[config.mk]
export PLATFORM = asap7
export DESIGN_NAME = agv_route_tracker
export DESIGN_NICKNAME = d
export VERILOG_FILES = /design/src/rtl/agv_nav_pkg.sv /design/src/rtl/agv_ls_debounce.sv /design/src/rtl/agv_route_tracker.sv
export SDC_FILE = /design/constraint.sdc
export NUM_CORES = 1
export LEC_CHECK = 0
export BUFFER_PORTS_ARGS = -buffer_cell BUFx3_ASAP7_75t_R
export CORE_ASPECT_RATIO = 1.1
export CORE_UTILIZATION = 56
export CORNER = BC
export CTS_BUF_LIST = BUFx8_ASAP7_75t_R
export CTS_CLUSTER_DIAMETER = 8
export DETAILED_ROUTE_END_ITERATION = 12
export GPL_ROUTABILITY_DRIVEN = 1
export GPL_TIMING_DRIVEN = 0
export PLACE_DENSITY = 0.75
export SETUP_SLACK_MARGIN = 40.0
export SLEW_MARGIN = 20
export SYNTH_ARGS = -nofsm -noshare
export SYNTH_HDL_FRONTEND = slang
export SYNTH_SLANG_ARGS = --single-unit
[constraint.sdc]
# times in ps, capacitances in fF
create_clock -name clk -period 320 [get_ports clk]
set_input_delay 64 -clock clk [delete_from_list [all_inputs] [get_ports clk]]
set_output_delay 64 -clock clk [all_outputs]
set_load 10 [all_outputs]
[src/rtl/agv_nav_pkg.sv]
// Shared navigation definitions for the AGV route tracker.
// Includes direction codes, FSM state encoding, sensor constants and a saturating counter helper.
package agv_nav_pkg;

  localparam logic [1:0] DIR_STRAIGHT = 2'b00;
  localparam logic [1:0] DIR_RIGHT    = 2'b01;
  localparam logic [1:0] DIR_LEFT     = 2'b10;
  localparam logic [1:0] DIR_UTURN    = 2'b11;

  typedef enum logic [1:0] {
    IDLE = 2'd0,
    RUN  = 2'd1,
    DONE = 2'd2
  } nav_state_e;

  // All three sensors on the line marks a junction node.
  localparam logic [2:0] LS_NODE = 3'b111;
  // No sensor on the line: the vehicle has left the track.
  localparam logic [2:0] LS_NONE = 3'b000;

  // Node count sticks at 255 rather than wrapping back to 0.
  function automatic logic [7:0] sat_inc8(input logic [7:0] v);
    return (v == 8'hFF) ? v : v + 8'd1;
  endfunction

endpackage

[src/rtl/agv_ls_debounce.sv]
// One line-sensor bit: 2-flop synchroniser followed by a debounce filter.
// The filtered bit flips only after the synchronised bit has disagreed with it
// for DEBOUNCE_CYCLES consecutive cycles; any agreement clears the run count.
module agv_ls_debounce #(
  parameter int DEBOUNCE_CYCLES = 2000
) (
  input  logic clk,
  input  logic rst,
  input  logic raw_in,
  output logic filt_out
);

  localparam int CW = (DEBOUNCE_CYCLES > 1) ? $clog2(DEBOUNCE_CYCLES + 1) : 1;

  logic          sync1_q, sync1_d;
  logic          sync2_q, sync2_d;
  logic          filt_q,  filt_d;
  logic [CW-1:0] cnt_q,   cnt_d;

  // Next-state: synchroniser shift and mismatch run counter.
  always_comb begin
    sync1_d = raw_in;
    sync2_d = sync1_q;
    filt_d  = filt_q;
    cnt_d   = '0;
    if (sync2_q != filt_q) begin
      if (cnt_q == CW'(DEBOUNCE_CYCLES - 1)) begin
        filt_d = sync2_q;
      end else begin
        cnt_d = cnt_q + 1'b1;
      end
    end
  end

  // State registers, cleared asynchronously.
  always_ff @(posedge clk or posedge rst) begin
    if (rst) begin
      sync1_q <= 1'b0;
      sync2_q <= 1'b0;
      filt_q  <= 1'b0;
      cnt_q   <= '0;
    end else begin
      sync1_q <= sync1_d;
      sync2_q <= sync2_d;
      filt_q  <= filt_d;
      cnt_q   <= cnt_d;
    end
  end

  assign filt_out = filt_q;

endmodule

[src/rtl/agv_route_tracker.sv]
// AGV route tracker: conditions the line sensors, detects junction nodes and
// steps through a route table of turn commands, one entry per node.
// Optional line-loss detection is built when AGV_ROUTE_TRACKER_LOST_LINE_EN is defined.
//
//   state | meaning
//   IDLE  | waiting for start; route table writable
//   RUN   | following the route, one table entry consumed per node
//   DONE  | last node reached, vehicle halted, outputs held
module agv_route_tracker
  import agv_nav_pkg::*;
#(
  parameter int DEBOUNCE_CYCLES   = 2000,
  parameter int NODE_MIN_CYCLES   = 5000,
  parameter int NODE_CLEAR_CYCLES = 20000,
  parameter int ROUTE_DEPTH       = 64,
  parameter int LOST_CYCLES       = 500000
) (
  input  logic                           clk,
  input  logic                           rst,
  input  logic [2:0]                     raw_ls,
  input  logic                           rt_wr_en,
  input  logic [$clog2(ROUTE_DEPTH)-1:0] rt_wr_addr,
  input  logic [1:0]                     rt_wr_data,
  input  logic [7:0]                     route_len,
  input  logic                           start,
  output logic [2:0]                     ip_from_ls,
  output logic [7:0]                     current_node,
  output logic [1:0]                     directions,
  output logic                           stop_signal,
  output logic                           node_pulse,
  output logic                           busy
`ifdef AGV_ROUTE_TRACKER_LOST_LINE_EN
  , output logic                         lost_line
`endif
);

  localparam int AW    = $clog2(ROUTE_DEPTH);
  localparam int HIT_W = $clog2(NODE_MIN_CYCLES + 1);
  localparam int CLR_W = $clog2(NODE_CLEAR_CYCLES + 1);

  localparam logic [1:0] ST_IDLE = IDLE;
  localparam logic [1:0] ST_RUN  = RUN;
  localparam logic [1:0] ST_DONE = DONE;

  logic [2:0] ls_filt;

  for (genvar i = 0; i < 3; i++) begin : g_ls
    agv_ls_debounce #(
      .DEBOUNCE_CYCLES(DEBOUNCE_CYCLES)
    ) u_db (
      .clk     (clk),
      .rst     (rst),
      .raw_in  (raw_ls[i]),
      .filt_out(ls_filt[i])
    );
  end

  logic             armed_q, armed_d;
  logic [HIT_W-1:0] hit_cnt_q, hit_cnt_d;
  logic [CLR_W-1:0] clr_cnt_q, clr_cnt_d;
  logic             node_pulse_q, node_pulse_d;
  logic             hit_fire, clr_fire;

  logic [1:0] state_q, state_d;
  logic [7:0] cur_node_q, cur_node_d;
  logic [1:0] dir_q, dir_d;
  logic       stop_q, stop_d;
  logic       busy_q, busy_d;
  logic [7:0] len_q, len_d;
  logic [7:0] k_next;
  logic [1:0] rt_rd;
  logic       start_ok;

  logic [1:0] rt_mem [ROUTE_DEPTH];

`ifdef AGV_ROUTE_TRACKER_LOST_LINE_EN
  localparam int LOST_W = $clog2(LOST_CYCLES + 1);
  logic [LOST_W-1:0] lost_cnt_q, lost_cnt_d;
  logic              lost_q, lost_d;
  logic              lost_fire;

  // Line-loss timer: consecutive all-off cycles while following the route.
  always_comb begin
    lost_fire  = (state_q == ST_RUN) && (ls_filt == LS_NONE) &&
                 (lost_cnt_q == LOST_W'(LOST_CYCLES - 1));
    lost_cnt_d = '0;
    if ((state_q == ST_RUN) && (ls_filt == LS_NONE) && !lost_fire) begin
      lost_cnt_d = lost_cnt_q + 1'b1;
    end
  end
`endif

  // Node detector: armed, it waits for a long-enough 111 run; once fired it
  // must see a long-enough non-111 run before it can fire again.
  always_comb begin
    hit_fire  = armed_q && (ls_filt == LS_NODE) &&
                (hit_cnt_q == HIT_W'(NODE_MIN_CYCLES - 1));
    clr_fire  = !armed_q && (ls_filt != LS_NODE) &&
                (clr_cnt_q == CLR_W'(NODE_CLEAR_CYCLES - 1));
    armed_d   = armed_q;
    hit_cnt_d = '0;
    clr_cnt_d = '0;
    if (armed_q) begin
      if (ls_filt == LS_NODE) begin
        if (hit_fire) armed_d = 1'b0;
        else          hit_cnt_d = hit_cnt_q + 1'b1;
      end
    end else begin
      if (ls_filt != LS_NODE) begin
        if (clr_fire) armed_d = 1'b1;
        else          clr_cnt_d = clr_cnt_q + 1'b1;
      end
    end
    node_pulse_d = hit_fire && (state_q == ST_RUN);
  end

  // Route FSM: node count, direction lookup and run/stop status.
  always_comb begin
    state_d    = state_q;
    cur_node_d = cur_node_q;
    dir_d      = dir_q;
    stop_d     = stop_q;
    busy_d     = busy_q;
    len_d      = len_q;
`ifdef AGV_ROUTE_TRACKER_LOST_LINE_EN
    lost_d     = lost_q;
`endif
    k_next   = sat_inc8(cur_node_q);
    // The entry for event k is (k-1) mod depth, i.e. the current count's low bits.
    rt_rd    = rt_mem[cur_node_q[AW-1:0]];
    start_ok = start && (route_len != 8'd0);
    case (state_q)
      ST_IDLE, ST_DONE: begin
        if (start_ok) begin
          state_d    = ST_RUN;
          cur_node_d = 8'd0;
          dir_d      = DIR_STRAIGHT;
          stop_d     = 1'b0;
          busy_d     = 1'b1;
          len_d      = route_len;
`ifdef AGV_ROUTE_TRACKER_LOST_LINE_EN
          lost_d     = 1'b0;
`endif
        end
      end
      ST_RUN: begin
`ifdef AGV_ROUTE_TRACKER_LOST_LINE_EN
        if (lost_fire) begin
          state_d = ST_IDLE;
          stop_d  = 1'b1;
          busy_d  = 1'b0;
          lost_d  = 1'b1;
        end else
`endif
        if (hit_fire) begin
          cur_node_d = k_next;
          dir_d      = rt_rd;
          if (k_next == len_q) begin
            state_d = ST_DONE;
            stop_d  = 1'b1;
            busy_d  = 1'b0;
          end
        end
      end
      default: begin
        state_d = ST_IDLE;
        stop_d  = 1'b1;
        busy_d  = 1'b0;
      end
    endcase
  end

  // Control and detector registers, returned to their idle values on reset.
  always_ff @(posedge clk or posedge rst) begin
    if (rst) begin
      armed_q      <= 1'b1;
      hit_cnt_q    <= '0;
      clr_cnt_q    <= '0;
      node_pulse_q <= 1'b0;
      state_q      <= ST_IDLE;
      cur_node_q   <= 8'd0;
      dir_q        <= DIR_STRAIGHT;
      stop_q       <= 1'b1;
      busy_q       <= 1'b0;
      len_q        <= 8'd0;
`ifdef AGV_ROUTE_TRACKER_LOST_LINE_EN
      lost_cnt_q   <= '0;
      lost_q       <= 1'b0;
`endif
    end else begin
      armed_q      <= armed_d;
      hit_cnt_q    <= hit_cnt_d;
      clr_cnt_q    <= clr_cnt_d;
      node_pulse_q <= node_pulse_d;
      state_q      <= state_d;
      cur_node_q   <= cur_node_d;
      dir_q        <= dir_d;
      stop_q       <= stop_d;
      busy_q       <= busy_d;
      len_q        <= len_d;
`ifdef AGV_ROUTE_TRACKER_LOST_LINE_EN
      lost_cnt_q   <= lost_cnt_d;
      lost_q       <= lost_d;
`endif
    end
  end

  // Route table storage; only writable while idle, contents survive reset.
  always_ff @(posedge clk) begin
    if (rt_wr_en && (state_q == ST_IDLE)) begin
      rt_mem[rt_wr_addr] <= rt_wr_data;
    end
  end

  assign ip_from_ls   = ls_filt;
  assign current_node = cur_node_q;
  assign directions   = dir_q;
  assign stop_signal  = stop_q;
  assign node_pulse   = node_pulse_q;
  assign busy         = busy_q;
`ifdef AGV_ROUTE_TRACKER_LOST_LINE_EN
  assign lost_line    = lost_q;
`endif

endmodule

==> metrics, run 1 <==
status complete, no violations; Netlist cell types 32; Avg WL per Cell 2.16 µm; fmax 3.63 GHz; skew final 6.18 ps; HP Start raw_ls[2]; # nets final 1343; M2 Usage GRT 0.271; final hold slack 11.6 ps; Worst R2R Start current_node[1]; total gr overflow 0; CP startpoint current_node[1]; number of routed nets with antenna violations 0; Place WS 49.0 ps; crit path buf inv count 2; TritonCTS clock tree built; worst-margin pin slew 103 ps; number of global-route vias before repair 9642; Slew Limit Fails 0; Reg clk slew, reported paths 13 ps; Initial Util 0.571; most common cell after layout, fill and taps aside AO21x1; latest clock arrival within the worst-skew pair 64 ps; setup tns final 0 ps; Die Y 19.6 µm; max capacitance violation total 0; H-tree depth 1; DPL Wire Length 2.21 mm; VDD IR max 0.00803 V; first-pass iteration count of the detailed router 4; routed via count 10700; clock sink count 221; CP max stage delay 56 ps; Num CTS Buffers 26; Worst Hold Class in -> reg; PortBufs 36; Synth-to-Final Area Change 11.4%; sequential share of the synthesized area 0.462; Syn Std Cell Area 157 µm²; GRT busiest layer M2; family with the most delay on the worst path compound AO/OA/AOI/OAI gates; row count 64; Worst slew margin 0.677; Core Region 275 µm²; Leak Pwr 103 nW; crit path cell chain BUFx2 > BUFx2 > OA211x2 > OR5x1 > OA211x2 > AO32x1 > AO21x1; CTS Buffer Depth 3; Yosys reg bits 221; Pwr Density 11400 mW/mm²; Inserted Diodes 0; worst reg-to-reg setup slack 45 ps; WP data required 376 ps; Placed Cells incl. Taps 1415; share of cells above drive strength 1 0.272; Remaining DRCs 0; DRT Wirelength 3.17 mm; part of the cycle the worst path needs 0.860; Pwr Total 2.00 mW; crit start category flip-flop; Vias per Instance 7.31; most frequent cells in the layout AO21x1 (168), DFFHQNx1 (128), NOR2x1 (124); IO Pins 39; Synth warnings 1; critical path class reg -> reg; post-synthesis cell count 1159; Syn Area/Cell 0.136 µm²; first-pass GRT wire length 4.95 mm; Finished Layout Cells 1468; CP max-delay cell DFFASRHQNx1; total die area 352 µm²; endpoints failing hold 0; RSZ-0062 raised after global routing false; final worst slack 44.8 ps; Filler cells 1480; GRT Util Overall 0.108; Initial DRC Count 224; Max FO, Critical Path 10; root buf cell BUFx8; Die X 18.0 µm; CP endpoint kind flip-flop; GR Util M3 0.216; Final min period 275 ps; pin count of the biggest net entering global routing 94; GR Util M4 0.0216; Placer Congestion 0.576; setup violation total in the final timing report 0; Critical Path AT 331 ps
[metal layers]
metal  share of wire  vias up  routed length (µm)
M1                 -     4141                   -
M2              0.40     5968                1270
M3              0.48      567                1530
M4              0.10       61                 321
M5             0.018        0                  56
M6                 0        0                   0
M7                 0        -                   0
[stage by stage]
step / instance area (µm²) / utilization
2_1_floorplan: 161 / -
3_3_place_gp: 168 / 0.611
3_5_place_dp: 168 / 0.611
4_1_cts: 175 / 0.635
5_1_grt: 175 / 0.636
6_report: 175 / 0.636
[registers in the layout (all words and copies together), names as in the netlist, 2 cells and up]
signal,cells
clr_cnt_q,15
current_node,8
directions,2
g_ls.u_db.cnt_q,33
g_ls.u_db.filt_out,3
g_ls.u_db.sync1_q,3
g_ls.u_db.sync2_q,3
hit_cnt_q,13
len_q,8
rt_mem,128
state_q,2
[path summary, 6_finish.rpt]
kind	endpoint	cells past startpoint
max	directions[1]	7
min	g_ls[2].u_db.sync1_q	2
max reg2reg	directions[1]	7
min reg2reg	g_ls[1].u_db.sync2_q	1
max in group asynchronous	armed_q	3
min in group asynchronous	len_q[5]	2
[what timing repair did]
item                                    in CTS  in global routing
endpoints found under the hold margin        3                  0
endpoints found under the setup margin       1                  3
hold buffers                                 3                  0
gates resized for setup                      3                  0
pin swaps                                    0                  1
setup buffers                                1                  0
[synth_stat cells]
cell type / number / share of area
AO21x1: 168 / 0.093
BUFx3: 2 / 0.0011
AO221x1: 8 / 0.0074
AOI22x1: 7 / 0.0065
NAND2x1: 108 / 0.060
OR2x2: 25 / 0.014
AND2x2: 110 / 0.061
OR5x1: 5 / 0.0037
AND5x1: 1 / 0.00074
INVx1: 68 / 0.019
OR3x1: 30 / 0.017
AO22x1: 4 / 0.0033
XNOR2x2: 5 / 0.0051
OR4x1: 21 / 0.014
NOR2x1: 124 / 0.069
AND4x1: 8 / 0.0052
AND3x1: 73 / 0.041
OA211x2: 31 / 0.023
OA31x2: 1 / 0.0014
OR3x2: 1 / 0.00065
AO33x2: 1 / 0.00093
AO32x1: 1 / 0.00074
NOR3x1: 2 / 0.0020
DFFASRHQNx1: 93 / 0.22
DFFHQNx1: 128 / 0.24
TIEHIx1: 1 / 0.00028
OA21x2: 39 / 0.025
BUFx2: 50 / 0.023
OAI21x1: 21 / 0.016
AOI221x1: 4 / 0.0052
BUFx6f: 1 / 0.00093
XOR2x2: 18 / 0.018
[where the power goes]
group          internal [mW]  switching, mW  total [mW]
sequential             0.897         0.0166       0.914
combinational          0.105          0.142       0.247
clock                  0.461          0.375       0.836
[final cells by class]
type / count / area [µm²] / share of cell area
multi-input cells: 816 / 77.6 / 0.443
flip-flops and latches: 221 / 72.6 / 0.414
clock buffers: 32 / 5.60 / 0.0320
tie cells: 93 / 4.07 / 0.0232
plain buffers: 53 / 3.99 / 0.0228
repair buffers: 41 / 3.78 / 0.0216
well taps: 128 / 3.73 / 0.0213
inverters: 68 / 3.02 / 0.0172
clock inverters: 16 / 0.787 / 0.00449
[cells by family (layout without fill, tap and decap cells)]
family | after synthesis | in the layout | share of synthesized area
buffers and inverters | 121 | 210 | 0.0441
flip-flops | 221 | 221 | 0.462
AO/OA/AOI/OAI | 285 | 285 | 0.183
other | 1 | 93 | 0.000278
XOR/XNOR | 23 | 23 | 0.0235
AND/OR/NAND/NOR | 508 | 508 | 0.288
(Power assumes the default switching activity.)
==> run 2: changes to the inputs <==
--- a/config.mk
+++ b/config.mk
@@ -16,6 +16,7 @@
 export GPL_TIMING_DRIVEN = 0
 export PLACE_DENSITY = 0.75
 export SETUP_SLACK_MARGIN = 40.0
+export SKIP_CTS_REPAIR_TIMING = 1
 export SLEW_MARGIN = 20
 export SYNTH_ARGS = -nofsm -noshare
 export SYNTH_HDL_FRONTEND = slang
==> constraint.sdc (replaced) <==
# times in ps, capacitances in fF
create_clock -name clk -period 310 [get_ports clk]
set_input_delay 62 -clock clk [delete_from_list [all_inputs] [get_ports clk]]
set_output_delay 62 -clock clk [all_outputs]
set_load 10 [all_outputs]
==> metrics, run 2 (synthesized netlist as in run 1, its figures left out) <==
Net Switching 551 µW; Crit path top cell by count OA211x2; final hold slack 9.90 ps; Worst R2R Path Depth 7; setup tns final 0 ps; Die X 18.0 µm; total die area 352 µm²; CP max stage delay 55 ps; RSZ-0062 raised after global routing true; Slew Limit Fails 0; clock sink count 221; DPL Wire Length 2.21 mm; Die Y 19.6 µm; Critical Path AT 321 ps; Place WS 39.0 ps; latest clock arrival within the worst-skew pair 64 ps; Vias per Instance 7.27; most frequent cells in the layout AO21x1 (168), DFFHQNx1 (128), NOR2x1 (124); Final min period 266 ps; # nets final 1354; GRT Util Overall 0.107; Remaining DRCs 0; Pwr Density 11700 mW/mm²; Leak Pwr 105 nW; max capacitance violation total 0; Initial Util 0.571; Synth-to-Final Area Change 12.1%; status complete, no violations; Worst Hold Class in -> reg; routed via count 10800; max reg flops 128; most common cell after layout, fill and taps aside AO21x1; CTS Buffer Depth 3; H-tree depth 1; Reg clk slew, reported paths 12 ps; final core occ 0.640; WP data required 365 ps; Max FO, Critical Path 10; skew final 5.73 ps; part of the cycle the worst path needs 0.858; CP max-delay cell DFFASRHQNx1; row count 64; DRT Wirelength 3.18 mm; Placer Congestion 0.576; Avg WL per Cell 2.15 µm; share of cells above drive strength 1 0.278; clock power share 0.418; total gr overflow 0; setup violation total in the final timing report 0; critical path class reg -> reg; number of routed nets with antenna violations 0; Power Internal 1.51 mW; Core Region 275 µm²; PortBufs 36; VDD IR max 0.00829 V; CP endpoint kind flip-flop; Worst slew margin 0.677; number of cells on the worst hold path 2; Finished Layout Cells 1479; Sequential Power Share 0.456; number of global-route vias before repair 9623; biggest regs rt_mem: 128 flops, g_ls.u_db.cnt_q: 33 flops, clr_cnt_q: 15 flops; crit path cell chain BUFx3 > BUFx2 > OA211x2 > OR5x1 > OA211x2 > AO32x1 > AO21x1; pin count of the biggest net entering global routing 94; TritonCTS clock tree built; Post-DP Area 168 µm²; first-pass GRT wire length 4.94 mm; fmax 3.76 GHz; final instance area 176 µm²; fraction of power consumed by combinational cells 0.126; Initial DRC Count 230; Placed Cells incl. Taps 1415; register bank with the most flops rt_mem; first-pass iteration count of the detailed router 4; Inserted Diodes 0; final worst slack 44.2 ps; Net Sw Frac 0.267; Pwr Total 2.07 mW; Num CTS Buffers 26; endpoints failing hold 0; crit start category flip-flop; Filler cells 1481; worst-margin pin slew 103 ps; IO Pins 39; root buf cell BUFx8
## run 2: worst paths after layout
path	start	endpoint	slack (ps)
worst max-delay path	current_node[1]	directions[1]	44
worst max register to register	current_node[1]	directions[1]	44
min in group asynchronous	rst	len_q[5]	18
max in group asynchronous	rst	armed_q	199
worst min-delay path	raw_ls[2]	g_ls[2].u_db.sync1_q	10
worst min register to register	g_ls[1].u_db.sync1_q	g_ls[1].u_db.sync2_q	31
## run 2: final cells by class
| cell class | instances | area (µm²) | share of cell area |
|---|---|---|---|
| multi-input combinational | 816 | 77.6 | 0.440 |
| inverter | 68 | 3.02 | 0.0171 |
| clock buffer | 32 | 5.60 | 0.0318 |
| clock inverter | 16 | 0.787 | 0.00447 |
| tap | 128 | 3.73 | 0.0212 |
| sequential | 221 | 72.6 | 0.412 |
| tie | 93 | 4.07 | 0.0231 |
| buffer | 53 | 4.11 | 0.0233 |
| timing repair buffer | 52 | 4.77 | 0.0270 |
## run 2: critical path, delay by kind of cell, from the launching register on
kind,cells,cell delay (ps)
compound gates,4,102
buf+inv,2,64
flops,1,55
simple gates,1,32
## run 2: layer usage
layer | wire, µm | part of all wire | track usage
M2 | 1270 | 0.40 | 0.271
M3 | 1540 | 0.48 | 0.215
M4 | 317 | 0.10 | 0.0217
M5 | 57 | 0.018 | 0.0169
M6 | 0 | 0 | 0
M7 | 0 | 0 | 0
## run 2: power by group through the flow
stage          Clock, mW  Sequential [mW]  Combinational (mW)
2_1_floorplan          0            0.968               0.201
3_3_place_gp           0            0.971               0.248
3_5_place_dp           0            0.970               0.249
4_1_cts            0.869            0.943               0.249
5_1_grt            0.902            0.944               0.270
6_report           0.863            0.943               0.260
==> run 3: changes to the inputs <==
--- a/config.mk
+++ b/config.mk
@@ -7,14 +7,13 @@
 export LEC_CHECK = 0
 export BUFFER_PORTS_ARGS = -buffer_cell BUFx3_ASAP7_75t_R
 export CORE_ASPECT_RATIO = 1.1
-export CORE_UTILIZATION = 56
+export CORE_UTILIZATION = 30
 export CORNER = BC
 export CTS_BUF_LIST = BUFx8_ASAP7_75t_R
 export CTS_CLUSTER_DIAMETER = 8
 export DETAILED_ROUTE_END_ITERATION = 12
 export GPL_ROUTABILITY_DRIVEN = 1
 export GPL_TIMING_DRIVEN = 0
-export PLACE_DENSITY = 0.75
 export SETUP_SLACK_MARGIN = 40.0
 export SKIP_CTS_REPAIR_TIMING = 1
 export SLEW_MARGIN = 20
==> metrics, run 3 (synthesized netlist as in run 1, its figures left out) <==
VDD IR max 0.00595 V; # nets final 1357; Die X 23.8 µm; CP max-delay cell DFFASRHQNx1; register bank with the most flops rt_mem; first-pass GRT wire length 5.26 mm; most frequent cells in the layout AO21x1 (168), DFFHQNx1 (128), NOR2x1 (124); clock sink count 221; status complete, no violations; Placed Cells incl. Taps 1465; CTS Buffer Depth 3; Worst Hold Class in -> async; CP endpoint kind flip-flop; Slew Limit Fails 0; Finished Layout Cells 1531; most common cell after layout, fill and taps aside AO21x1; skew final 4.28 ps; Synth-to-Final Area Change 13.9%; TritonCTS clock tree built; biggest regs rt_mem: 128 flops, g_ls.u_db.cnt_q: 33 flops, clr_cnt_q: 15 flops; max reg flops 128; final core occ 0.346; critical path class reg -> reg; number of global-route vias before repair 9735; GRT Util Overall 0.0665; Reg clk slew, reported paths 13 ps; share of cells above drive strength 1 0.281; M4 routed WL 281 µm; Die Y 26.0 µm; IO Pins 39; Placer Congestion 0.576; worst-margin pin slew 76.0 ps; endpoints failing hold 0; Inserted Diodes 0; crit path buf inv count 1; fmax 3.70 GHz; H-tree depth 1; M3 WL 1.63 mm; RSZ-0062 raised after global routing true; routed via count 10800; WP data required 358 ps; highest routed metal layer M5; M2 Wirelength 1.48 mm; Vias per Instance 7.04; Worst slew margin 0.763; Pwr Density 12100 mW/mm²; Initial DRC Count 232; Worst R2R Path Depth 8; crit path cell chain BUFx2 > AND2x2 > OA211x2 > AO21x1 > AO221x1 > OAI21x1 > AO22x1 > OA31x2; Initial Util 0.304; root buf cell BUFx8; family with the most delay on the worst path compound AO/OA/AOI/OAI gates; crit start category flip-flop; DRT Wirelength 3.47 mm; latest clock arrival within the worst-skew pair 65 ps; row count 88; part of the cycle the worst path needs 0.872; DPL Wire Length 2.39 mm; pin count of the biggest net entering global routing 44; PortBufs 36; Final min period 270 ps; CP max stage delay 56 ps; first-pass iteration count of the detailed router 4; setup violation total in the final timing report 0; total die area 620 µm²; Worst path depth 8; Core Region 517 µm²; total gr overflow 0; Max FO, Critical Path 10; Leak Pwr 106 nW; Critical Path AT 319 ps; number of routed nets with antenna violations 0; max capacitance violation total 0; Avg WL per Cell 2.27 µm; Remaining DRCs 0; Num CTS Buffers 29
-- run 3: changes by cell type in the layout (fill, tap and decap cells not counted), sizes merged --
| cell | change |
|---|---|
| BUF | +4 |
| CKINVDC | +1 |
| INV | -1 |
-- run 3: worst paths after layout --
kind	from	end	slack, ps
max	current_node[1]	directions[0]	40
min	rst	g_ls[0].u_db.cnt_q[5]	7
max reg2reg	current_node[1]	directions[0]	40
min reg2reg	g_ls[1].u_db.sync1_q	g_ls[1].u_db.sync2_q	32
max in group asynchronous	rst	g_ls[2].u_db.cnt_q[8]	242
min in group clk	raw_ls[2]	g_ls[2].u_db.sync1_q	7
-- run 3: final cells by class --
cell class	count	area (µm²)
buffer	53	4.13
clock buffer	36	6.30
clock inverter	16	1.12
fill	2437	338
inverter	68	3.03
multi-input combinational	816	77.6
sequential	221	72.6
tap	176	5.13
tie	93	4.07
timing repair buffer	52	5.00
-- run 3: routing by layer --
layer / GRT usage / vias to the layer above
M1: - / 4170
M2: 0.165 / 6070
M3: 0.129 / 479
M4: 0.0177 / 56
M5: 0.0126 / 0
M6: 0 / 0
M7: 0 / -
-- run 3: per-stage QoR --
step,cell area [µm²],setup TNS (ps),hold slack (ps),power (mW),setup slack [ps]
finish,179,0,6.63,2.16,39.7
global route,179,0,2.83,2.22,35.6
CTS,178,-3.87,-9.17,2.16,-3.87
detailed placement,170,0,31.6,1.23,36.4
global placement,170,0,32.2,1.22,35.6
floorplan,161,0,30.8,1.17,48.4
-- run 3: power breakdown --
part           total [mW]  switching [mW]  internal (mW)
clock network       0.953           0.416          0.538
registers           0.943          0.0170          0.926
logic               0.265           0.150          0.114
